### src/rtl/stack_up_arbiter_pkg.sv
// Shared framing encodings, arbiter state type and default widths
// for the stack-up arbiter.
package stack_up_arbiter_pkg;

   localparam logic [1:0] CNTL_MOM     = 2'b00;
   localparam logic [1:0] CNTL_SOM     = 2'b01;
   localparam logic [1:0] CNTL_EOM     = 2'b10;
   localparam logic [1:0] CNTL_SOM_EOM = 2'b11;

   typedef enum logic {
      ST_IDLE = 1'b0,
      ST_XFER = 1'b1
   } arb_state_e;

   localparam int DEF_NUM_CHAN   = 4;
   localparam int DEF_DATA_W     = 64;
   localparam int DEF_OOB_W      = 32;
   localparam int DEF_TYPE_W     = 2;
   localparam int DEF_FIFO_DEPTH = 4;

   // EOM and SOM_EOM both close a packet
   function automatic logic is_eom(input logic [1:0] c);
      return c[1];
   endfunction

endpackage

### src/rtl/stack_up_arb_fifo.sv
// Per-channel word FIFO, power-of-two depth, head word exposed
// combinationally so a word can leave the cycle after it lands.
module stack_up_arb_fifo #(
   parameter int W     = 8,
   parameter int DEPTH = 4
) (
   input  logic         clk_i,
   input  logic         rst_ni,
   input  logic         push_i,
   input  logic [W-1:0] wdata_i,
   input  logic         pop_i,
   output logic [W-1:0] rdata_o,
   output logic         empty_o,
   output logic         full_o
);

   localparam int PW = $clog2(DEPTH);

   logic [W-1:0]  mem_q [DEPTH];
   logic [PW-1:0] wr_q;
   logic [PW-1:0] rd_q;
   logic [PW:0]   cnt_q;
   logic [PW:0]   cnt_d;
   logic          do_push;
   logic          do_pop;

   assign full_o  = (cnt_q == (PW+1)'(DEPTH));
   assign empty_o = (cnt_q == '0);
   assign do_push = push_i && !full_o;
   assign do_pop  = pop_i && !empty_o;
   assign rdata_o = mem_q[rd_q];

   always_comb begin
      cnt_d = cnt_q;
      unique case ({do_push, do_pop})
         2'b10:   cnt_d = cnt_q + 1'b1;
         2'b01:   cnt_d = cnt_q - 1'b1;
         default: cnt_d = cnt_q;
      endcase
   end

   always_ff @(posedge clk_i or negedge rst_ni) begin
      if (!rst_ni) begin
         wr_q  <= '0;
         rd_q  <= '0;
         cnt_q <= '0;
      end else begin
         if (do_push) wr_q <= wr_q + 1'b1;
         if (do_pop)  rd_q <= rd_q + 1'b1;
         cnt_q <= cnt_d;
      end
   end

   always_ff @(posedge clk_i) begin
      if (do_push) mem_q[wr_q] <= wdata_i;
   end

endmodule

### src/rtl/stack_up_arbiter.sv
// Packet-locked round-robin merge of NUM_CHAN framed streams.
// STACK_UP_ARB_PROTO_CHK_EN adds per-channel framing error flags.
module stack_up_arbiter
   import stack_up_arbiter_pkg::*;
#(
   parameter int NUM_CHAN   = DEF_NUM_CHAN,
   parameter int DATA_W     = DEF_DATA_W,
   parameter int OOB_W      = DEF_OOB_W,
   parameter int TYPE_W     = DEF_TYPE_W,
   parameter int FIFO_DEPTH = DEF_FIFO_DEPTH,
   localparam int CW        = $clog2(NUM_CHAN)
) (
   input  logic                       clk,
   input  logic                       reset_poweron,
   input  logic [NUM_CHAN-1:0]        mgr__stu__valid,
   input  logic [2*NUM_CHAN-1:0]      mgr__stu__cntl,
   output logic [NUM_CHAN-1:0]        stu__mgr__ready,
   input  logic [TYPE_W*NUM_CHAN-1:0] mgr__stu__type,
   input  logic [DATA_W*NUM_CHAN-1:0] mgr__stu__data,
   input  logic [OOB_W*NUM_CHAN-1:0]  mgr__stu__oob_data,
   output logic                       stu__sys__valid,
   output logic [1:0]                 stu__sys__cntl,
   input  logic                       sys__stu__ready,
   output logic [TYPE_W-1:0]          stu__sys__type,
   output logic [DATA_W-1:0]          stu__sys__data,
   output logic [OOB_W-1:0]           stu__sys__oob_data,
`ifdef STACK_UP_ARB_PROTO_CHK_EN
   output logic [NUM_CHAN-1:0]        stu__sys__proto_err,
`endif
   output logic [CW-1:0]              stu__sys__chan
);

   localparam int FW = 2 + TYPE_W + DATA_W + OOB_W;

   logic [NUM_CHAN-1:0] empty;
   logic [NUM_CHAN-1:0] full;
   logic [NUM_CHAN-1:0] push;
   logic [NUM_CHAN-1:0] pop;
   logic [FW-1:0]       head [NUM_CHAN];

   arb_state_e    state_q;
   logic [CW-1:0] gnt_q;
   logic [CW-1:0] last_q;
   logic [CW-1:0] rr_sel;
   logic          rr_hit;
   logic [CW-1:0] gnt_c;
   logic          out_v;
   logic          fire;
   logic [FW-1:0] out_w;

   for (genvar i = 0; i < NUM_CHAN; i++) begin : g_chan
      assign stu__mgr__ready[i] = ~full[i];
      assign push[i] = mgr__stu__valid[i] & ~full[i];
      assign pop[i]  = fire && (gnt_c == CW'(i));

      stack_up_arb_fifo #(
         .W     (FW),
         .DEPTH (FIFO_DEPTH)
      ) u_fifo (
         .clk_i   (clk),
         .rst_ni  (reset_poweron),
         .push_i  (push[i]),
         .wdata_i ({mgr__stu__cntl[2*i +: 2],
                    mgr__stu__type[TYPE_W*i +: TYPE_W],
                    mgr__stu__data[DATA_W*i +: DATA_W],
                    mgr__stu__oob_data[OOB_W*i +: OOB_W]}),
         .pop_i   (pop[i]),
         .rdata_o (head[i]),
         .empty_o (empty[i]),
         .full_o  (full[i])
      );

`ifdef STACK_UP_ARB_PROTO_CHK_EN
      logic [1:0] c;
      logic       in_pkt_q;
      logic       err_q;

      assign c = mgr__stu__cntl[2*i +: 2];
      assign stu__sys__proto_err[i] = err_q;

      // SOM bit set while in-packet, or continuation while idle
      always_ff @(posedge clk or negedge reset_poweron) begin
         if (!reset_poweron) begin
            in_pkt_q <= 1'b0;
            err_q    <= 1'b0;
         end else if (push[i]) begin
            in_pkt_q <= (c == CNTL_SOM) || (c == CNTL_MOM);
            if (in_pkt_q ? c[0] : ((c == CNTL_MOM) || (c == CNTL_EOM)))
               err_q <= 1'b1;
         end
      end
`endif
   end

   always_comb begin
      logic [CW:0] s;
      s      = '0;
      rr_sel = last_q;
      rr_hit = 1'b0;
      for (int k = 1; k <= NUM_CHAN; k++) begin
         s = {1'b0, last_q} + (CW+1)'(k);
         if (s >= (CW+1)'(NUM_CHAN)) s = s - (CW+1)'(NUM_CHAN);
         if (!rr_hit && !empty[s[CW-1:0]]) begin
            rr_hit = 1'b1;
            rr_sel = s[CW-1:0];
         end
      end
   end

   always_comb begin
      gnt_c = gnt_q;
      out_v = 1'b0;
      unique case (state_q)
         ST_IDLE: begin
            gnt_c = rr_sel;
            out_v = rr_hit;
         end
         ST_XFER: begin
            gnt_c = gnt_q;
            out_v = !empty[gnt_q];
         end
         default: ;
      endcase
   end

   assign out_w = head[gnt_c];
   assign fire  = out_v && sys__stu__ready;

   always_ff @(posedge clk or negedge reset_poweron) begin
      if (!reset_poweron) begin
         state_q <= ST_IDLE;
         gnt_q   <= '0;
         last_q  <= CW'(NUM_CHAN - 1);
      end else if (fire && is_eom(out_w[FW-1 -: 2])) begin
         state_q <= ST_IDLE;
         last_q  <= gnt_c;
      end else if (out_v) begin
         state_q <= ST_XFER;
         gnt_q   <= gnt_c;
      end
   end

   assign stu__sys__valid = out_v;
   assign stu__sys__chan  = gnt_c;
   assign {stu__sys__cntl, stu__sys__type,
           stu__sys__data, stu__sys__oob_data} = out_w;

endmodule

### config.mk
export PLATFORM = ihp-sg13g2
export DESIGN_NAME = stack_up_arbiter
export DESIGN_NICKNAME = d
export VERILOG_FILES = /design/src/rtl/stack_up_arbiter_pkg.sv /design/src/rtl/stack_up_arb_fifo.sv /design/src/rtl/stack_up_arbiter.sv
export SDC_FILE = /design/constraint.sdc
export NUM_CORES = 1
export LEC_CHECK = 0
export ABC_AREA = 1
export BUFFER_PORTS_ARGS = -buffer_cell sg13g2_buf_4
export CORE_ASPECT_RATIO = 1.4
export CORE_MARGIN = 22
export CORE_UTILIZATION = 60
export CTS_BUF_LIST = sg13g2_buf_16
export DETAILED_ROUTE_END_ITERATION = 10
export PLACE_DENSITY = 0.82
export SKIP_LAST_GASP = 1
export SYNTH_ARGS = -nofsm -noshare
export SYNTH_HDL_FRONTEND = slang
export SYNTH_SLANG_ARGS = --single-unit
export TNS_END_PERCENT = 20
### constraint.sdc
create_clock -name clk -period 2.25 [get_ports clk]
set_input_delay 0.1125 -clock clk [delete_from_list [all_inputs] [get_ports clk]]
set_output_delay 0.1125 -clock clk [all_outputs]
set_load 0.03 [all_outputs]
### ihp-sg13g2_excerpts/config.mk
# From ihp-sg13g2/config.mk (excerpt)
# A value set with ?= is a default, which the design's own settings replace.
export DONT_USE_CELLS += \
sg13g2_lgcp_1 \
sg13g2_sighold \
sg13g2_slgcp_1 \
sg13g2_dfrbp_2
export CORE_MARGIN ?= 17.5
export PLACE_DENSITY ?= 0.65
export MIN_ROUTING_LAYER    ?= Metal2
export MAX_ROUTING_LAYER    ?= Metal5
### ihp-sg13g2_excerpts/tech.lef
# From ihp-sg13g2/lef/sg13g2_tech.lef (excerpt)
LAYER Metal1
  TYPE ROUTING ;
  DIRECTION HORIZONTAL ;
  PITCH 0.42 ;
  WIDTH 0.16 ;
END Metal1
LAYER Metal2
  TYPE ROUTING ;
  DIRECTION VERTICAL ;
  PITCH 0.48 ;
  WIDTH 0.20 ;
END Metal2
LAYER Metal3
  TYPE ROUTING ;
  DIRECTION HORIZONTAL ;
  PITCH 0.42 ;
  WIDTH 0.20 ;
END Metal3
LAYER Metal4
  TYPE ROUTING ;
  DIRECTION VERTICAL ;
  PITCH 0.48 ;
  WIDTH 0.20 ;
END Metal4
LAYER Metal5
  TYPE ROUTING ;
  DIRECTION HORIZONTAL ;
  PITCH 0.42 ;
  WIDTH 0.20 ;
END Metal5
# From ihp-sg13g2/lef/sg13g2_stdcell.lef (excerpt)
SITE CoreSite
  CLASS CORE ;
  SIZE 0.48 BY 3.78 ;
END CoreSite
### ihp-sg13g2_excerpts/setRC.tcl
# From ihp-sg13g2/setRC.tcl (excerpt)
# kohm/um and pF/um, for estimates until the routed wires are extracted.
set_layer_rc -layer Metal2 -resistance 2.53519E-03 -capacitance 1.69121E-04
set_layer_rc -layer Metal3 -resistance 1.54329E-03 -capacitance 1.82832E-04
set_layer_rc -layer Metal4 -resistance 6.31424E-04 -capacitance 1.66454E-04
set_layer_rc -layer Metal5 -resistance 6.84051E-04 -capacitance 8.57431E-05
set_wire_rc -signal -resistance 2.07259E-03 -capacitance 1.73072E-04
set_wire_rc -clock -resistance 2.48603E-03 -capacitance 1.44812E-04
### ihp-sg13g2_excerpts/cells.lib
/* An excerpt, not the whole library; the values are those that the flow read. It holds, for a
   selection of cell families, the type with the most instances after synthesis of run 1. It also
   covers part of the worst setup path after layout of run 1. Some of that path's arcs have their
   delay table, with only the index points near the path's slews and loads. Of an arc's conditions,
   only those that set its delay on the path are kept. Further tables are examples, with their first
   few index points only. Everything else is left out. */
/* ihp-sg13g2/lib/sg13g2_stdcell_typ_1p20V_25C.lib */
library (sg13g2_stdcell_typ_1p20V_25C) {
  delay_model : table_lookup;
  capacitive_load_unit (1,pf);
  leakage_power_unit : "1pW";
  time_unit : "1ns";
  voltage_unit : "1V";
  input_threshold_pct_fall : 50;
  input_threshold_pct_rise : 50;
  nom_temperature : 25;
  nom_voltage : 1.2;
  output_threshold_pct_fall : 50;
  output_threshold_pct_rise : 50;
  slew_lower_threshold_pct_fall : 20;
  slew_lower_threshold_pct_rise : 20;
  slew_upper_threshold_pct_fall : 80;
  slew_upper_threshold_pct_rise : 80;
  operating_conditions (sg13g2_stdcell_typ_1p20V_25C) {
    process : 1;
    temperature : 25;
    voltage : 1.2;
  }
  lu_table_template (TIMING_DELAY_7x7ds1) {
    variable_1 : input_net_transition;
    variable_2 : total_output_net_capacitance;
  }
  power_lut_template (passive_POWER_7x1ds1) {
    variable_1 : input_transition_time;
  }
  cell (sg13g2_a22oi_1) {
    area : 10.8486;
    pin (Y) {
      direction : "output";
      function : "!((A1*A2)+(B1*B2))";
      max_capacitance : 0.3;
      timing () {
        related_pin : "B1";
        timing_sense : negative_unate;
        timing_type : combinational;
        when : "(A1 * !A2)";
        cell_rise (TIMING_DELAY_7x7ds1) {
          index_1 ("0.0186, 0.0966");
          index_2 ("0.039, 0.0648");
          values ( \
            "0.279486, 0.428416", \
            "0.315707, 0.46484" \
          );
        }
      }
    }
    pin (A1) {
      direction : "input";
      capacitance : 0.00310361;
    }
    pin (A2) {
      direction : "input";
      capacitance : 0.00309569;
    }
    pin (B1) {
      direction : "input";
      capacitance : 0.00303787;
    }
    pin (B2) {
      direction : "input";
      capacitance : 0.00301539;
    }
  }
  cell (sg13g2_buf_16) {
    area : 45.36;
    pin (X) {
      direction : "output";
      function : "A";
      max_capacitance : 4.8;
      timing () {
        related_pin : "A";
        timing_sense : positive_unate;
        timing_type : combinational;
        cell_rise (TIMING_DELAY_7x7ds1) {
          index_1 ("0.0186, 0.0966");
          index_2 ("0.001, 0.3744, 0.624");
          values ( \
            "0.0559696, 0.129942, 0.174003", \
            "0.09361, 0.168776, 0.212744" \
          );
        }
      }
    }
    pin (A) {
      direction : "input";
      capacitance : 0.0170499;
    }
  }
  cell (sg13g2_buf_8) {
    area : 23.5872;
    pin (X) {
      direction : "output";
      function : "A";
      max_capacitance : 2.4;
      timing () {
        related_pin : "A";
        timing_sense : positive_unate;
        timing_type : combinational;
        cell_fall (TIMING_DELAY_7x7ds1) {
          index_1 ("0.0186, 0.0966, 0.174, 0.3294");
          index_2 ("0.001, 0.1872, 0.312");
          values ( \
            "0.0630408, 0.128584, 0.164302", \
            "0.100198, 0.166951, 0.202729", \
            "0.124937, 0.193854, 0.229647", \
            "0.160674, 0.234479, 0.270332" \
          );
        }
      }
    }
    pin (A) {
      direction : "input";
      capacitance : 0.00856578;
    }
  }
  cell (sg13g2_dfrbpq_1) {
    area : 48.9888;
    cell_leakage_power : 510.516;
    pin (Q) {
      direction : "output";
      function : "IQ";
      max_capacitance : 0.3;
    }
    pin (CLK) {
      direction : "input";
      capacitance : 0.00276968;
      internal_power () {
        rise_power (passive_POWER_7x1ds1) {
          index_1 ("0.0186, 0.0966");
          values ( \
            "0.0110468, 0.0106605" \
          );
        }
      }
    }
    pin (D) {
      direction : "input";
      capacitance : 0.00141962;
    }
    pin (RESET_B) {
      direction : "input";
      capacitance : 0.00508666;
    }
    ff (IQ,IQN) {
      clear : "RESET_B'";
      clocked_on : "CLK";
      next_state : "D";
    }
  }
  cell (sg13g2_dfrbpq_2) {
    area : 50.8032;
    pin (Q) {
      direction : "output";
      function : "IQ";
      max_capacitance : 0.6;
      timing () {
        related_pin : "CLK";
        timing_sense : non_unate;
        timing_type : rising_edge;
        cell_fall (TIMING_DELAY_7x7ds1) {
          index_1 ("0.0186, 0.0966, 0.174");
          index_2 ("0.001, 0.0468, 0.078");
          values ( \
            "0.166796, 0.229169, 0.264228", \
            "0.204373, 0.266674, 0.301771", \
            "0.229688, 0.291984, 0.327085" \
          );
        }
      }
    }
    pin (CLK) {
      direction : "input";
      capacitance : 0.00277906;
    }
    pin (D) {
      direction : "input";
      capacitance : 0.00142328;
    }
    pin (RESET_B) {
      direction : "input";
      capacitance : 0.00513072;
    }
    ff (IQ,IQN) {
      clear : "RESET_B'";
      clocked_on : "CLK";
      next_state : "D";
    }
  }
  cell (sg13g2_inv_16) {
    area : 34.4736;
    pin (Y) {
      direction : "output";
      function : "!(A)";
      max_capacitance : 4.8;
      timing () {
        related_pin : "A";
        timing_sense : negative_unate;
        timing_type : combinational;
        cell_fall (TIMING_DELAY_7x7ds1) {
          index_1 ("0.0186, 0.0966");
          index_2 ("0.001, 0.3744");
          values ( \
            "0.0189125, 0.0758374", \
            "0.0346355, 0.121172" \
          );
        }
      }
    }
    pin (A) {
      direction : "input";
      capacitance : 0.0435406;
    }
  }
  cell (sg13g2_nand2_1) {
    area : 7.2576;
    cell_leakage_power : 81.2456;
    pin (Y) {
      direction : "output";
      function : "!(A*B)";
      max_capacitance : 0.3;
    }
    pin (A) {
      direction : "input";
      capacitance : 0.00288593;
    }
    pin (B) {
      direction : "input";
      capacitance : 0.00297812;
    }
  }
  cell (sg13g2_nand3_1) {
    area : 9.072;
    pin (Y) {
      direction : "output";
      function : "!(A*B*C)";
      max_capacitance : 0.3;
      timing () {
        related_pin : "A";
        timing_sense : negative_unate;
        timing_type : combinational;
        cell_fall (TIMING_DELAY_7x7ds1) {
          index_1 ("0.0186, 0.0966");
          index_2 ("0.001, 0.0234");
          values ( \
            "0.0439296, 0.180243", \
            "0.0694206, 0.217081" \
          );
        }
      }
    }
    pin (A) {
      direction : "input";
      capacitance : 0.00287977;
    }
    pin (B) {
      direction : "input";
      capacitance : 0.00300949;
    }
    pin (C) {
      direction : "input";
      capacitance : 0.00297917;
    }
  }
  cell (sg13g2_nor2_2) {
    area : 10.8864;
    pin (Y) {
      direction : "output";
      function : "!(A+B)";
      max_capacitance : 0.3;
      timing () {
        related_pin : "A";
        timing_sense : negative_unate;
        timing_type : combinational;
        cell_rise (TIMING_DELAY_7x7ds1) {
          index_1 ("0.0186, 0.0966");
          index_2 ("0.001, 0.0234, 0.039");
          values ( \
            "0.0393946, 0.106203, 0.15156", \
            "0.0627281, 0.136898, 0.183051" \
          );
        }
      }
    }
    pin (A) {
      direction : "input";
      capacitance : 0.00580332;
    }
    pin (B) {
      direction : "input";
      capacitance : 0.00560432;
    }
  }
  cell (sg13g2_o21ai_1) {
    area : 9.072;
    cell_leakage_power : 126.64;
    pin (Y) {
      direction : "output";
      function : "!((A1+A2)*B1)";
      max_capacitance : 0.3;
    }
    pin (A1) {
      direction : "input";
      capacitance : 0.00337155;
    }
    pin (A2) {
      direction : "input";
      capacitance : 0.0033406;
    }
    pin (B1) {
      direction : "input";
      capacitance : 0.00320963;
    }
  }
}
# Word-level counts from Yosys, hierarchy flattened
# Memory sizes are Yosys's and may differ from the RTL's.
# Cells that the tools add are included.
[totals]
register_bits = 33
mem_bits_rw = 1600
in_bits = 407
out_inout_bits = 107
n_memories = 4
[memory_table]
columns = ["name", "depth", "width", "read_ports", "rd_ports_with_merged_regs", "write_ports", "line_no", "text"]
rows = [
  ["g_chan[0].u_fifo.mem_q", 4, 100, 1, 0, 1, "stack_up_arb_fifo.sv:19", "logic [W-1:0] mem_q [DEPTH];"],
  ["g_chan[1].u_fifo.mem_q", 4, 100, 1, 0, 1, "stack_up_arb_fifo.sv:19", ""],
  ["g_chan[2].u_fifo.mem_q", 4, 100, 1, 0, 1, "stack_up_arb_fifo.sv:19", ""],
  ["g_chan[3].u_fifo.mem_q", 4, 100, 1, 0, 1, "stack_up_arb_fifo.sv:19", ""],
]
[classes]
addsub = 24
magnitude_cmp = 10
n_eq_ne = 15
mux = 41
bitwise = 11
n_reduce_logical = 42
[ops]
columns = ["cell", "n"]
rows = [
  ["binary-select mux 100 bit (select 2 bit)", 1],
  ["2-to-1 mux 100 bit", 2],
  ["case mux 3 bit (2 select lines)", 4],
  ["2-to-1 mux 1 bit", 19],
  ["logical AND 1 bit", 17],
  ["adder 2 x 1 -> 2 bit, second input constant", 8],
  ["2-to-1 mux 2 bit", 8],
  ["greater-or-equal comparator 3 bit, second input constant", 5],
  ["less-than comparator 2 x 3 -> 1 bit, second input constant", 5],
  ["zero test 1 bit", 14],
  ["adder 3 x 1 -> 3 bit, second input constant", 4],
  ["equality test 2 bit, second input constant", 6],
  ["equality test 3 bit, second input constant", 4],
  ["zero test 3 bit", 4],
  ["subtractor 3 x 1 -> 3 bit, second input constant", 4],
  ["binary-select mux 1 bit (select 2 bit)", 5],
  ["equality test 2 x 1 -> 1 bit, second input constant", 5],
  ["nonzero test 2 bit", 5],
  ["subtractor 2 x 1 -> 2 bit, second input constant", 4],
  ["adder 2 x 2 -> 3 bit, second input constant", 2],
  ["inverter 1 bit", 6],
  ["AND 1 bit", 4],
  ["case mux 2 bit (2 select lines)", 1],
  ["adder 2 x 1 -> 3 bit, second input constant", 1],
  ["5 further kinds", 5],
]

# Depth between registers and ports, before layout
# Gate-level depths: netlist of run 1.
[depth]
word_depth = 22
mapped_depth = 21
ltp_nobuf = 18

# Modules after synthesis
# Synthesis of run 1 repeated with hierarchy kept, for this count alone.
[hier_totals]
cells_unflattened = 8498
area_unflattened_um2 = 144084.3
[by_module_without_submodules]
columns = ["module", "n_inst", "cells_per_inst", "area_per_inst_um2"]
rows = [
  ["stack_up_arb_fifo (g_chan[1].u_fifo ...)", 2, 2008, 34575.1],
  ["stack_up_arb_fifo (g_chan[3].u_fifo)", 1, 2009, 35460.5],
  ["stack_up_arb_fifo (g_chan[0].u_fifo)", 1, 2011, 34593.2],
  ["stack_up_arbiter", 1, 462, 4880.5],
]

# Worst setup path before layout of run 1
# Ideal clock, no wire load.
[synth_path]
kind = "register to output"
start = "register g_chan[1].u_fifo.cnt_q[0]"
end = "output stu__sys__data[10]"
arrival_ns = 1.571
slack_ns = 0.567
path_stages_with_launch = 18
n_path_buf = 5
path_cell_list = "dfrbpq_1 buf_4 nor3_1 nand2_2 nand2_2 nand2_2 a21oi_2 xnor2_1 nand2_2 nand2_2 buf_8 nand2_2 buf_8 inv_4 buf_4 buf_4 a22oi_1 nand3_1"
[synth_via]
elab_chain_len = 17
elab_cells_between_ends = 29
[synth_lines]
columns = ["element", "line_no", "text"]
rows = [
  ["start: declaration", "stack_up_arb_fifo.sv:22", "logic [PW:0] cnt_q;"],
  ["start signal: assignment", "stack_up_arb_fifo.sv:50", "cnt_q <= cnt_d;"],
  ["zero test 3 bit *", "stack_up_arb_fifo.sv:28", "assign empty_o = (cnt_q == '0);"],
  ["binary-select mux 1 bit (select 2 bit)", "stack_up_arbiter.sv:103", "if (!rr_hit && !empty[s[CW-1:0]]) begin"],
  ["2-to-1 mux 1 bit (implied by the code)", "stack_up_arbiter.sv:103", ""],
  ["zero test 1 bit", "stack_up_arbiter.sv:103", ""],
  ["logical AND 1 bit", "stack_up_arbiter.sv:103", ""],
  ["2-to-1 mux 1 bit", "stack_up_arbiter.sv:103", ""],
  ["zero test 1 bit", "stack_up_arbiter.sv:103", ""],
  ["logical AND 1 bit", "stack_up_arbiter.sv:103", ""],
  ["2-to-1 mux 1 bit", "stack_up_arbiter.sv:103", ""],
  ["zero test 1 bit", "stack_up_arbiter.sv:103", ""],
  ["logical AND 1 bit", "stack_up_arbiter.sv:103", ""],
  ["2-to-1 mux 2 bit *", "stack_up_arbiter.sv:103", ""],
  ["case mux 2 bit (2 select lines) *", "stack_up_arbiter.sv:113", "unique case (state_q)"],
  ["via stu__sys__chan[0]", "stack_up_arbiter.sv:30", "output logic [CW-1:0] stu__sys__chan"],
  ["inverter 2 -> 3 bit (implied by the code) *", "stack_up_arbiter.sv:126", "assign out_w = head[gnt_c];"],
  ["binary-select mux 100 bit (select 2 bit) *", "stack_up_arbiter.sv:126", ""],
  ["2-to-1 mux 100 bit (implied by the code) * (2 in series)", "stack_up_arbiter.sv:126", ""],
  ["end: declaration", "stack_up_arbiter.sv:25", "output logic [DATA_W-1:0] stu__sys__data,"],
]
# Mark *: on every way through the listed nets, which the timed path passes. The rest lies on a longest branch. The select of a mux whose other input is x is not followed.

# Worst setup path after layout of run 1
[layout_path]
start = "register g_chan[0].u_fifo.cnt_q[0]"
end = "output stu__sys__data[11]"
[layout_via]
elab_chain_len = 17
elab_cells_between_ends = 29
[layout_lines]
columns = ["element", "line_no"]
rows = [
  ["start: declaration", "stack_up_arb_fifo.sv:22"],
  ["start signal: assignment", "stack_up_arb_fifo.sv:50"],
  ["zero test 3 bit *", "stack_up_arb_fifo.sv:28"],
  ["binary-select mux 1 bit (select 2 bit)", "stack_up_arbiter.sv:103"],
  ["2-to-1 mux 1 bit (implied by the code)", "stack_up_arbiter.sv:103"],
  ["zero test 1 bit", "stack_up_arbiter.sv:103"],
  ["logical AND 1 bit", "stack_up_arbiter.sv:103"],
  ["2-to-1 mux 1 bit", "stack_up_arbiter.sv:103"],
  ["zero test 1 bit", "stack_up_arbiter.sv:103"],
  ["logical AND 1 bit", "stack_up_arbiter.sv:103"],
  ["2-to-1 mux 1 bit", "stack_up_arbiter.sv:103"],
  ["zero test 1 bit", "stack_up_arbiter.sv:103"],
  ["logical AND 1 bit", "stack_up_arbiter.sv:103"],
  ["2-to-1 mux 2 bit *", "stack_up_arbiter.sv:103"],
  ["case mux 2 bit (2 select lines) *", "stack_up_arbiter.sv:113"],
  ["inverter 2 -> 3 bit (implied by the code) *", "stack_up_arbiter.sv:126"],
  ["binary-select mux 100 bit (select 2 bit) *", "stack_up_arbiter.sv:126"],
  ["2-to-1 mux 100 bit (implied by the code) * (2 in series)", "stack_up_arbiter.sv:126"],
]
# Every way passes the cells marked *; elsewhere a longest branch is shown, timed or not. The select of a mux whose other input is x is not followed.

# Use of the excerpt's cells after synthesis of run 1
[synth_cells_by_type]
columns = ["lib_cell", "n", "area_um2"]
rows = [
  ["nand2_1", 2407, 17469.0],
  ["o21ai_1", 1730, 15694.6],
  ["dfrbpq_1", 1633, 79998.7],
  ["a22oi_1", 150, 1627.3],
  ["nand3_1", 76, 689.5],
  ["buf_8", 7, 165.1],
  ["nor2_2", 6, 65.3],
  ["other types (22)", 2483, 21235.7],
  ["total", 8492, 136945.2],
]

# Worst setup path after layout of run 1, arc by arc
# With extracted wires. A load is pins plus wire; the timer also models wire resistance, so a delay can differ from the table's value at that load.
[layout_launch]
kind = "register to output"
launch_clock_arrival_ns = 0.4463
[layout_path_arcs]
columns = ["lib_cell", "pins", "edge_in_out", "wire_delay_in_ns", "input_slew_ns", "load_cap_pF", "cell_delay_ns", "out_arrival_ns"]
rows = [
  ["dfrbpq_2", "CLK -> Q", "rise -> fall", 0.0000, 0.0245, 0.0125, 0.1852, 0.6315],
  ["nor2_2", "A -> Y", "fall -> rise", 0.0001, 0.0324, 0.0140, 0.0829, 0.7145],
  ["buf_1", "A -> X", "rise -> rise", 0.0002, 0.0751, 0.0060, 0.0887, 0.8034],
  ["nand3_1", "A -> Y", "rise -> fall", 0.0000, 0.0355, 0.0118, 0.1166, 0.9200],
  ["buf_1", "A -> X", "fall -> fall", 0.0002, 0.1207, 0.0044, 0.1002, 1.0204],
  ["nand3_1", "C -> Y", "fall -> rise", 0.0000, 0.0268, 0.0068, 0.0515, 1.0720],
  ["nand2_2", "A -> Y", "rise -> fall", 0.0001, 0.0600, 0.0151, 0.0731, 1.1451],
  ["nand2_2", "A -> Y", "fall -> rise", 0.0002, 0.0608, 0.0077, 0.0420, 1.1873],
  ["nand3_1", "A -> Y", "rise -> fall", 0.0001, 0.0373, 0.0075, 0.0906, 1.2780],
  ["nor2b_2", "B_N -> Y", "fall -> fall", 0.0001, 0.0859, 0.0063, 0.1088, 1.3869],
  ["nand2_2", "B -> Y", "fall -> rise", 0.0000, 0.0290, 0.0061, 0.0354, 1.4224],
  ["nand2_2", "A -> Y", "rise -> fall", 0.0000, 0.0392, 0.0170, 0.0702, 1.4927],
  ["buf_8", "A -> X", "fall -> fall", 0.0001, 0.0665, 0.0269, 0.0950, 1.5878],
  ["nand2_2", "A -> Y", "fall -> rise", 0.0001, 0.0266, 0.0309, 0.0668, 1.6547],
  ["buf_16", "A -> X", "rise -> rise", 0.0008, 0.0819, 0.0747, 0.1011, 1.7566],
  ["inv_16", "A -> Y", "rise -> fall", 0.0007, 0.0339, 0.0611, 0.0308, 1.7881],
  ["buf_8", "A -> X", "fall -> fall", 0.0037, 0.0221, 0.0212, 0.0717, 1.8635],
  ["a22oi_1", "B1 -> Y", "fall -> rise", 0.0004, 0.0233, 0.0554, 0.3743, 2.2383],
  ["nand3_1", "B -> Y", "rise -> fall", 0.0039, 0.4823, 0.0160, 0.2793, 2.5215],
  ["buf_8", "A -> X", "fall -> fall", 0.0002, 0.2121, 0.0623, 0.1551, 2.6769],
]
[layout_path_end]
arrival_ns = 2.6811
required_time_ns = 2.1375
slack_ns = -0.5436

==> results of run 1 <==
power breakdown:
part / switching, mW / internal (mW) / total, mW
combinational: 29.9 / 16.5 / 46.4
sequential: 5.24 / 57.7 / 62.9
clock: 9.01 / 17.3 / 26.3
synth_stat cells, types with 4 or more instances:
cell type	instances	area, um2
xor2_1	4	58.1
buf_2	106	962
a221oi_1	248	3600
nor3_1	65	590
buf_1	586	4250
inv_1	518	2820
dfrbpq_1	1633	80000
nand2_2	18	196
a21oi_1	804	7290
nor2_1	7	50.8
nor2b_1	5	45.4
nand2b_1	68	617
nand3_1	76	689
xnor2_1	18	261
a22oi_1	150	1630
o21ai_1	1730	15700
buf_8	7	165
nand2_1	2407	17500
nor2_2	6	65.3
buf_4	22	319
tightest hold or removal path, delay by kind of cell:
kind                   cells  cell delay (ps)
buffers and inverters      2              290
XOR/XNOR                   1              110
AND/OR/NAND/NOR            1               60
cell families after synthesis:
logic type             count (synthesis)  synth area share, %
buffers and inverters               1243                 6.25
AO/OA/AOI/OAI                       2934                 20.6
XOR/XNOR                              22                0.233
other                                  1              0.00530
AND/OR/NAND/NOR                     2657                 14.4
multiplexers                           2               0.0265
flip-flops                          1633                 58.4
routing by layer:
layer   up-vias  GRT usage (%)  part of all wire, %
Metal5        -          0.114                 0.46
Metal3     5721           26.3                   39
Metal1    35200              -                    -
Metal4      151           5.09                   15
Metal2    36200           46.6                   46
final cells by class:
| type | count | area (um2) | share of cell area, % |
|---|---|---|---|
| inverter | 522 | 2920 | 1.61 |
| timing repair buffer | 2278 | 26500 | 14.6 |
| clock inverter | 1 | 5.44 | 0.00300 |
| tie | 1600 | 11600 | 6.39 |
| clock buffer | 268 | 12200 | 6.69 |
| multi-input combinational | 5615 | 48500 | 26.7 |
| antenna | 4 | 21.8 | 0.0120 |
| sequential | 1633 | 80000 | 44.0 |
final timing paths:
check | start | end | slack [ps] | cells past startpoint
worst min register to register | g_chan[0].u_fifo.mem_q[1][42]$_DFFE_PP_ | g_chan[0].u_fifo.mem_q[1][42]$_DFFE_PP_ | 290 | 2
worst max register to register | g_chan[0].u_fifo.cnt_q[0]$_DFFE_PN0P_ | g_chan[1].u_fifo.cnt_q[0]$_DFFE_PN0P_ | -80 | 24
min in group asynchronous | reset_poweron | g_chan[3].u_fifo.rd_q[0]$_DFFE_PN0P_ | 370 | 2
worst max-delay path | g_chan[0].u_fifo.cnt_q[0]$_DFFE_PN0P_ | stu__sys__data[11] | -540 | 19
max in group asynchronous | reset_poweron | g_chan[1].u_fifo.rd_q[1]$_DFFE_PN0P_ | 1300 | 4
worst min-delay path | mgr__stu__valid[3] | g_chan[3].u_fifo.wr_q[0]$_DFFE_PN0P_ | 180 | 4
registers in the layout, summed over array words and instances (netlist names):
| register | cells |
|---|---|
| g_chan.u_fifo.mem_q | 1600 |
| g_chan.u_fifo.cnt_q | 12 |
| g_chan.u_fifo.rd_q | 8 |
| g_chan.u_fifo.wr_q | 8 |
| gnt_q | 2 |
| last_q | 2 |
| state_q | 1 |
stage by stage:
| step | hold slack (ps) | util, % | worst slack [ps] |
|---|---|---|---|
| after global placement | 277 | 71.1 | -163 |
| final | 176 | 79.9 | -544 |
| after floorplan | 210 | - | 567 |
| after CTS | 96.0 | 79.8 | -498 |
| after global routing | 110 | 79.9 | -724 |
| after detailed placement | 281 | 71.1 | -207 |
what timing repair did:
| item | in CTS | in global routing |
|---|---|---|
| gates resized for setup | 76 | 44 |
| cloned | 0 | 0 |
| pin swaps | 27 | 16 |
| hold buffers | 405 | 0 |
| hold endpoints to repair | 1614 | 0 |
| setup buffers | 41 | 22 |
| setup endpoints to repair | 106 | 127 |
==> summary.md, run 1 <==
| Metric | Value |
|---|---|
| WL Metal4 | `60,700 um` |
| CTS tree | `done` |
| TritonCTS Buffers | `254` |
| Total Power | `136 mW` |
| First-pass GRT wire length | `586,000 um` |
| Max-fanout violation count | `1` |
| Hold Vio Cnt, Final | `0` |
| Core Region | `227,000 um2` |
| Sink Count | `1,633` |
| # IOs | `514` |
| Maximum vdd drop | `63.7 mV` |
| #FFs+latches synth | `1,633` |
| Wl on Metal2 | `187,000 um` |
| Post-route ant nets | `0` |
| Root buffer cell | `buf_16` |
| Cell variety after synth | `29` |
| Detailed-route wire length | `411,000 um` |
| Synthesized area per cell | `16.1 um2` |
| Grt ovf | `0` |
| H-tree levels | `5` |
| Power Dens Cells | `747 nW/um2` |
| Initial core utilization | `60.2%` |
| Initial antenna violation count | `3` |
| Post-Synthesis Cells | `8,492` |
| Post-Place Cell Area | `162,000 um2` |
| Outcome | `complete, but fails checks` |
| Critical-path cell list | `nor2_2, buf_1, nand3_1, buf_1, nand3_1, nand2_2, nand2_2, nand3_1, nor2b_2, nand2_2, nand2_2, buf_8, nand2_2, buf_16, inv_16, buf_8, a22oi_1, nand3_1, buf_8` |
| Hold Path Class | `in2reg` |
| Worst Tran Pin Value | `548 ps` |
| Placed cells | `11,200` |
| CP peak stage delay | `370 ps` |
| CP max stage cell | `a22oi_1` |
| Critical path class | `reg2out` |
| Drt first pass iters | `5` |
| Element type at the critical path start | `flop` |
| Crit-path max FO | `5` |
| Finished Layout Cells | `11,900` |
| Detailed Place HPWL | `312,000 um` |
| Largest net degree at the start of global routing | `17` |
| Most common cell after layout, fill and taps aside | `nand2_1` |
| CP required | `2140 ps` |
| Critical Path AT | `2680 ps` |
| Sequential area share after synthesis | `58.4%` |
| Clock skew | `13.8 ps` |
| Fin. max-slew vios | `0` |
| Clk slew on worst S/H paths | `30 ps` |
| Area growth from synthesis to layout | `32.7%` |
| Tmin final | `2790 ps` |
| Starting DRT DRC Count | `8,057` |
| PortBufs | `513` |
| Mapped Area | `137,000 um2` |
| Nets | `12,300` |
| Synth warnings | `1` |
| Worst-Skew Late Latency | `450 ps` |
| Post-route cell area | `182,000 um2` |
| FMAX | `0.358 GHz` |
| Max cap viols | `0` |
| Slew HR | `78.1%` |
| Main synth FF type | `dfrbpq_1` |
| Metal3 wire length | `161,000 um` |
| Gp weighted congestion | `0.596` |
| Critical Path End Type | `primary output` |
| CP delay by family, top | `simple AND/OR/NAND/NOR gates` |
| Most frequent cells in the layout | `2,399 x nand2_1, 1,730 x o21ai_1, 1,626 x dfrbpq_1` |
| Die area | `273,000 um2` |
| CTS Buffer Depth | `4` |
| # setup viols final | `104` |
| RSZ-0062 raised after global routing | `yes` |
| GRT Total Usage | `18.9%` |
| CP most frequent cell | `nand2_2` |
| Row count | `149` |
| Failing checks | `max-fanout violations, negative setup slack` |
| WL per Instance | `34.5 um` |
| Vias in the first global route | `72,300` |
| FILL cells | `8,193` |
| Period utilization | `124%` |
| Worst Path Buf+Inv | `7` |
| Vias | `77,200` |
| Die Wd | `448 um` |
| Well tap count | `0` |
| Static Leakage | `4440 nW` |
| Total negative setup slack | `-38,840 ps` |
| Via density | `6.48` |
| DRC viols | `0` |
| Worst Setup Slack, final | `-544 ps` |
| Share of layout cells above drive strength 1 | `9.78%` |
| Die Ht | `609 um` |
(Power assumes the default switching activity.)
==> run 2, diff against run 1 <==
MAX_ROUTING_LAYER = Metal4   (was not set)
==> run 2 against run 1 <==
  * The run still ends with max-fanout violations, negative setup slack unresolved
  * Highest routed layer is now Metal4
  * Clock power barely moved
  * Combinational power hardly changed
  * Largest cell class unchanged
  * Non-clock buffer count down 8
  * Via count decreased by 0.15%
  * Utilization down 0.065 points
  * Worst setup slack worse by 29 ps
  * Global-route usage increased by 7.2 points
  * Final cell count hardly changed
  * Clock skew is 2.6 ps higher
==> summary.md, run 2 (synthesis gave the netlist of run 1 again) <==
| Metric | Value |
|---|---|
| Core Region | `227,000 um2` |
| Largest net degree at the start of global routing | `17` |
| CTS Buffer Depth | `4` |
| Starting DRT DRC Count | `7,759` |
| Clk slew on worst S/H paths | `30 ps` |
| Placed cells | `11,200` |
| FMAX | `0.354 GHz` |
| Power Dens Cells | `747 nW/um2` |
| Logic pwr share | `34.2%` |
| Critical Path AT | `2710 ps` |
| PortBufs | `513` |
| R2r setup slk | `20 ps` |
| GRT Total Usage | `26.1%` |
| Worst Setup Slack, final | `-573 ps` |
| DRC viols | `0` |
| Initial core utilization | `60.2%` |
| H-tree levels | `5` |
| CP required | `2140 ps` |
| Max cap viols | `0` |
| Multi-input combinational cell area | `48,500 um2` |
| Max-fanout violation count | `2` |
| Clock skew | `16.4 ps` |
| Sw Share | `32.6%` |
| Critical Path End Type | `primary output` |
| Nets | `12,300` |
| Reg with most FFs | `g_chan.u_fifo.mem_q` |
| Vias | `77,100` |
| Failing checks | `max-fanout violations, negative setup slack` |
| Worst-Skew Late Latency | `450 ps` |
| FILL cells | `8,229` |
| Detailed Place HPWL | `312,000 um` |
| Detailed-route wire length | `411,000 um` |
| Slew HR | `77.9%` |
| # setup viols final | `100` |
| Largest register FFs | `1,600` |
| Element type at the critical path start | `flop` |
| Hold Path Class | `in2reg` |
| Post-route ant nets | `0` |
| Most frequent cells in the layout | `2,399 x nand2_1, 1,730 x o21ai_1, 1,626 x dfrbpq_1` |
| Fin. max-slew vios | `0` |
| Row count | `149` |
| Vias in the first global route | `72,600` |
| Maximum vdd drop | `64.2 mV` |
| Hold Vio Cnt, Final | `0` |
| Crit-path max FO | `8` |
| Period utilization | `125%` |
| P_int | `91.4 mW` |
| Well tap count | `0` |
| Seq. cell area | `80,000 um2` |
| Most common cell after layout, fill and taps aside | `nand2_1` |
| RSZ-0062 raised after global routing | `yes` |
| Pre-CTS setup slack | `-207 ps` |
| Grt ovf | `0` |
| Outcome | `complete, but fails checks` |
| Total Power | `136 mW` |
| Area growth from synthesis to layout | `32.6%` |
| Sink Count | `1,633` |
| Finished Layout Cells | `11,900` |
| TritonCTS Buffers | `254` |
| Root buffer cell | `buf_16` |
| Clock network power share | `19.4%` |
| Worst Tran Pin Value | `553 ps` |
| Gp weighted congestion | `0.751` |
| Critical path class | `reg2out` |
| Static Leakage | `4440 nW` |
| WL per Instance | `34.5 um` |
| # IOs | `514` |
| Via density | `6.47` |
| Sequential share of power | `46.4%` |
| Die Ht | `609 um` |
| First-pass GRT wire length | `588,000 um` |
| Initial antenna violation count | `2` |
| Tmin final | `2820 ps` |
| Largest regs | `g_chan.u_fifo.mem_q x1600, g_chan.u_fifo.cnt_q x12` |
| Switching pwr | `44.2 mW` |
| Drt first pass iters | `5` |
| Share of layout cells above drive strength 1 | `9.76%` |
| Die area | `273,000 um2` |
| CTS tree | `done` |
| Die Wd | `448 um` |
run 2: changes by cell type in the layout (fill, tap and decap cells not counted), sizes merged:
cell and delta:
buf -8
run 2: repair_timing:
action | CTS | global route
hold buffers | 405 | 0
endpoints found under the setup margin | 106 | 127
pin swaps | 27 | 15
hold endpoints to repair | 1614 | 0
gates resized for setup | 76 | 36
gates cloned | 0 | 0
setup buffers | 41 | 14
run 2: per-stage QoR:
stage	hold WS [ps]	TNS (ps)	utilization (%)	cell area (um2)
after floorplan	210	0	-	149000
after global placement	277	-964	71.1	162000
after detailed placement	281	-1980	71.1	162000
after CTS	96.0	-46100	79.8	181000
after global routing	109	-62090	79.9	182000
final	186	-41300	79.9	182000
run 2: cell type report:
cell class,count,area share (%)
clock buffers,268,6.69
tie cells,1600,6.40
clock inverters,1,0.00300
repair buffers,2270,14.5
flip-flops and latches,1633,44.1
inverters,522,1.61
diodes,4,0.0120
multi-input cells,5615,26.7
run 2: worst max-delay path, cell delays in order, from the launching register on:
cell	delay (ps)
dfrbpq_2	190
nor2_2	110
buf_1	100
nand3_1	120
buf_1	100
nand3_1	50
nand2_2	70
nand2_2	40
nand3_1	90
nor2b_2	110
nand2_2	40
nand2_2	70
buf_8	90
nand2_2	70
buf_16	100
buf_1	90
buf_8	100
buf_2	130
a221oi_1	90
nor3_1	250
nand2b_1	130
buf_4	120
run 2: path summary, 6_finish.rpt:
path	endpoint	cells past startpoint	startpoint
min	g_chan[3].u_fifo.wr_q[0]$_DFFE_PN0P_	4	mgr__stu__valid[3]
max in group asynchronous	g_chan[1].u_fifo.rd_q[1]$_DFFE_PN0P_	4	reset_poweron
max reg2reg	gnt_q[1]$_DFFE_PN0P_	23	g_chan[0].u_fifo.cnt_q[1]$_DFFE_PN0P_
min in group asynchronous	g_chan[3].u_fifo.rd_q[0]$_DFFE_PN0P_	2	reset_poweron
max	stu__sys__data[40]	21	g_chan[0].u_fifo.cnt_q[1]$_DFFE_PN0P_
min reg2reg	g_chan[1].u_fifo.mem_q[0][87]$_DFFE_PP_	2	g_chan[1].u_fifo.mem_q[0][87]$_DFFE_PP_
run 2: metal layers:
metal	vias up	global-route usage, %	wire length [um]	part of all wire [%]
Metal1	35200	-	-	-
Metal2	36300	46.3	188000	46
Metal3	5684	26.4	163000	40
Metal4	0	5.37	59300	14
Metal5	-	-	0	0
run 2: power by group through the flow:
stage               Clock [mW]  Combinational [mW]  Sequential (mW)
floorplan                    0                23.3             60.8
global placement             0                41.1             62.3
detailed placement           0                42.3             62.7
CTS                       26.0                44.4             62.5
global route              27.1                49.8             63.6
finish                    26.4                46.3             62.9
==> run 3, diff against run 2 <==
BUFFER_PORTS_ARGS = not set   (was -buffer_cell sg13g2_buf_4)
CORE_UTILIZATION = 62   (was 60)
DONT_BUFFER_PORTS = 1   (was not set)
==> run 3 against run 2 <==
  * The run still ends with max-fanout violations, negative setup slack unresolved
  * Wire length rose by 0.35%
  * Critical path depth decreased by 1
  * Global-route usage grew 0.78 points
  * Register-to-register slack improved by 60 ps
  * Maximum frequency is 6.4% higher
  * First-iteration DRC count is 12% higher
  * Power is 0.78% lower
  * Combinational power shrank 2%
  * Largest power group unchanged
==> summary.md, run 3 (synthesis gave the netlist of run 1 again) <==
| Metric | Value |
|---|---|
| Reg2reg end | `gnt_q[0]$_DFFE_PN0P_` |
| Top layer in use | `Metal4` |
| Worst Path Buf+Inv | `7` |
| Static Leakage | `4220 nW` |
| Period utilization | `118%` |
| RSZ-0062 raised after global routing | `yes` |
| Largest net degree at the start of global routing | `34` |
| Worst Setup SP | `g_chan[3].u_fifo.cnt_q[0]$_DFFE_PN0P_` |
| Sink Count | `1,633` |
| # setup viols final | `100` |
| CP peak stage delay | `230 ps` |
| Worst reg2reg startpoint | `g_chan[0].u_fifo.cnt_q[1]$_DFFE_PN0P_` |
| H-tree levels | `5` |
| Die area | `265,000 um2` |
| Max-fanout violation count | `1` |
| Seq. cell area | `80,000 um2` |
| Via density | `6.71` |
| CTS tree | `done` |
| Critical Path AT | `2540 ps` |
| R2r setup slk | `80 ps` |
| Crit-path max FO | `8` |
| Register-to-Register Path Depth | `17` |
| Largest regs | `g_chan.u_fifo.mem_q x1600, g_chan.u_fifo.cnt_q x12` |
| Outcome | `complete, but fails checks` |
| Fin. max-slew vios | `0` |
| Failing checks | `max-fanout violations, negative setup slack` |
| Largest register FFs | `1,600` |
| Starting DRT DRC Count | `8,719` |
| Gp weighted congestion | `0.752` |
| Grt ovf | `0` |
| Vias | `77,000` |
| Area growth from synthesis to layout | `27.8%` |
| Reg with most FFs | `g_chan.u_fifo.mem_q` |
| TritonCTS Buffers | `254` |
| Detailed Place HPWL | `311,000 um` |
| WL Metal4 | `60,500 um` |
| # IOs | `514` |
| Critical path class | `reg2out` |
| Die Wd | `441 um` |
| FILL cells | `7,781` |
| Initial core utilization | `62.5%` |
| Wl on Metal2 | `187,000 um` |
| Total negative setup slack | `-26,690 ps` |
| Root buffer cell | `buf_16` |
| Maximum vdd drop | `46.1 mV` |
| Clk slew on worst S/H paths | `30 ps` |
| CP most frequent cell | `nand2_2` |
| CP delay by family, top | `simple AND/OR/NAND/NOR gates` |
| Vias in the first global route | `70,500` |
| Worst Tran Pin Value | `686 ps` |
| Well tap count | `0` |
| DRC viols | `0` |
| Power Dens Cells | `769 nW/um2` |
| Share of layout cells above drive strength 1 | `6.57%` |
| WL per Instance | `35.9 um` |
| Initial antenna violation count | `80` |
| Tmin final | `2650 ps` |
| Worst-Skew Late Latency | `450 ps` |
| GRT Total Usage | `26.8%` |
| Most frequent cells in the layout | `2,401 x nand2_1, 1,730 x o21ai_1, 1,629 x dfrbpq_1` |
| Worst Setup Slack, final | `-404 ps` |
| Critical-path cell list | `nor2_2, nand3_1, nand2_2, nand2_2, nand2_2, nand4_1, nand2_1, nor2b_2, nand2_2, nand2_2, buf_8, nand2_2, buf_8, inv_8, buf_8, buf_4, a22oi_1, nand3_1, buf_1, buf_4` |
| CP max stage cell | `nand3_1` |
| Total Power | `135 mW` |
| FMAX | `0.377 GHz` |
| Max cap viols | `0` |
| Hold Path Class | `in2reg` |
| PortBufs | `0` |
| Hold Vio Cnt, Final | `0` |
| Slew HR | `72.6%` |
| Die Ht | `600 um` |
| Critical path destination | `stu__sys__oob_data[22]` |
| Clock skew | `18.5 ps` |
| Row count | `146` |
| Most common cell after layout, fill and taps aside | `nand2_1` |
| Post-route ant nets | `0` |
| CP required | `2140 ps` |
| Final core occ | `79.9%` |
| Multi-input combinational cell area | `48,600 um2` |
| First-pass GRT wire length | `587,000 um` |
| Metal3 wire length | `164,000 um` |
| Drt first pass iters | `5` |
| CTS Buffer Depth | `4` |
| Nets | `11,800` |
| Detailed-route wire length | `412,000 um` |
| Element type at the critical path start | `flop` |
| Critical Path End Type | `primary output` |
| Core Region | `219,000 um2` |
| WP depth | `20` |
run 3: layer usage:
layer / track usage, % / vias to the layer above
Metal4: 4.19 / 0
Metal2: 48.8 / 36300
Metal1: - / 34200
Metal5: - / -
Metal3: 27.4 / 6517
run 3: power breakdown:
part	internal [mW]	total, mW	switching, mW
clock network	17.3	26.3	9.03
registers	57.7	63.0	5.32
logic	15.6	45.2	29.6
total	90.6	135	44.0
run 3: worst reg2reg max path, stage by stage, from the launching register on:
cell and delay (ps):
dfrbpq_1 190, nor2_2 100, nand3_1 160, nand3_1 110, nand2_2 80, a21oi_2 90, xnor2_1 160, buf_1 120
nand2_2 50, nand2_2 50, buf_1 270, nor3_1 150, nor2_1 90, nand2_1 90, nand2_1 140, nand2_2 90
nand2_1 50, nand2_1 50
run 3: repair_timing:
item	4_1_cts	5_1_grt
hold endpoints to repair	1652	0
endpoints found under the setup margin	105	107
hold buffers	406	0
resized for setup	75	42
setup buffers	5	8
pin swaps	20	13
run 3: how the worst min path moves through the flow:
| stage | from | endpoint | slack (ps) | cells after the start |
|---|---|---|---|---|
| after floorplan | reset_poweron | g_chan[0].u_fifo.cnt_q[0]$_DFFE_PN0P_ | 210 | 0 |
| after global placement | g_chan[0].u_fifo.mem_q[1][11]$_DFFE_PP_ | g_chan[0].u_fifo.mem_q[1][11]$_DFFE_PP_ | 280 | 2 |
| after detailed placement | g_chan[3].u_fifo.mem_q[0][99]$_DFFE_PP_ | g_chan[3].u_fifo.mem_q[0][99]$_DFFE_PP_ | 280 | 2 |
| after CTS | mgr__stu__data[63] | g_chan[0].u_fifo.mem_q[2][95]$_DFFE_PP_ | 50 | 3 |
| after global routing | mgr__stu__data[183] | g_chan[2].u_fifo.mem_q[0][87]$_DFFE_PP_ | 80 | 3 |
| final | mgr__stu__data[183] | g_chan[2].u_fifo.mem_q[0][87]$_DFFE_PP_ | 220 | 3 |
run 3: cell type report:
type | count | area share (%)
multi-input cells | 5615 | 27.8
repair buffers | 1777 | 11.1
inverters | 522 | 1.64
clock buffers | 268 | 6.94
clock inverters | 1 | 0.00311
diodes | 67 | 0.208
tie cells | 1600 | 6.63
flip-flops and latches | 1633 | 45.7
run 3: stage by stage:
stage | cells | worst slack (ps) | instance area [um2] | hold slack, ps
finish | 11500 | -404 | 175000 | 218
global route | 11500 | -609 | 175000 | 76.1
CTS | 11400 | -424 | 174000 | 53.4
detailed placement | 10700 | -124 | 155000 | 281
global placement | 10700 | -65.9 | 155000 | 277
floorplan | 10100 | 567 | 149000 | 210
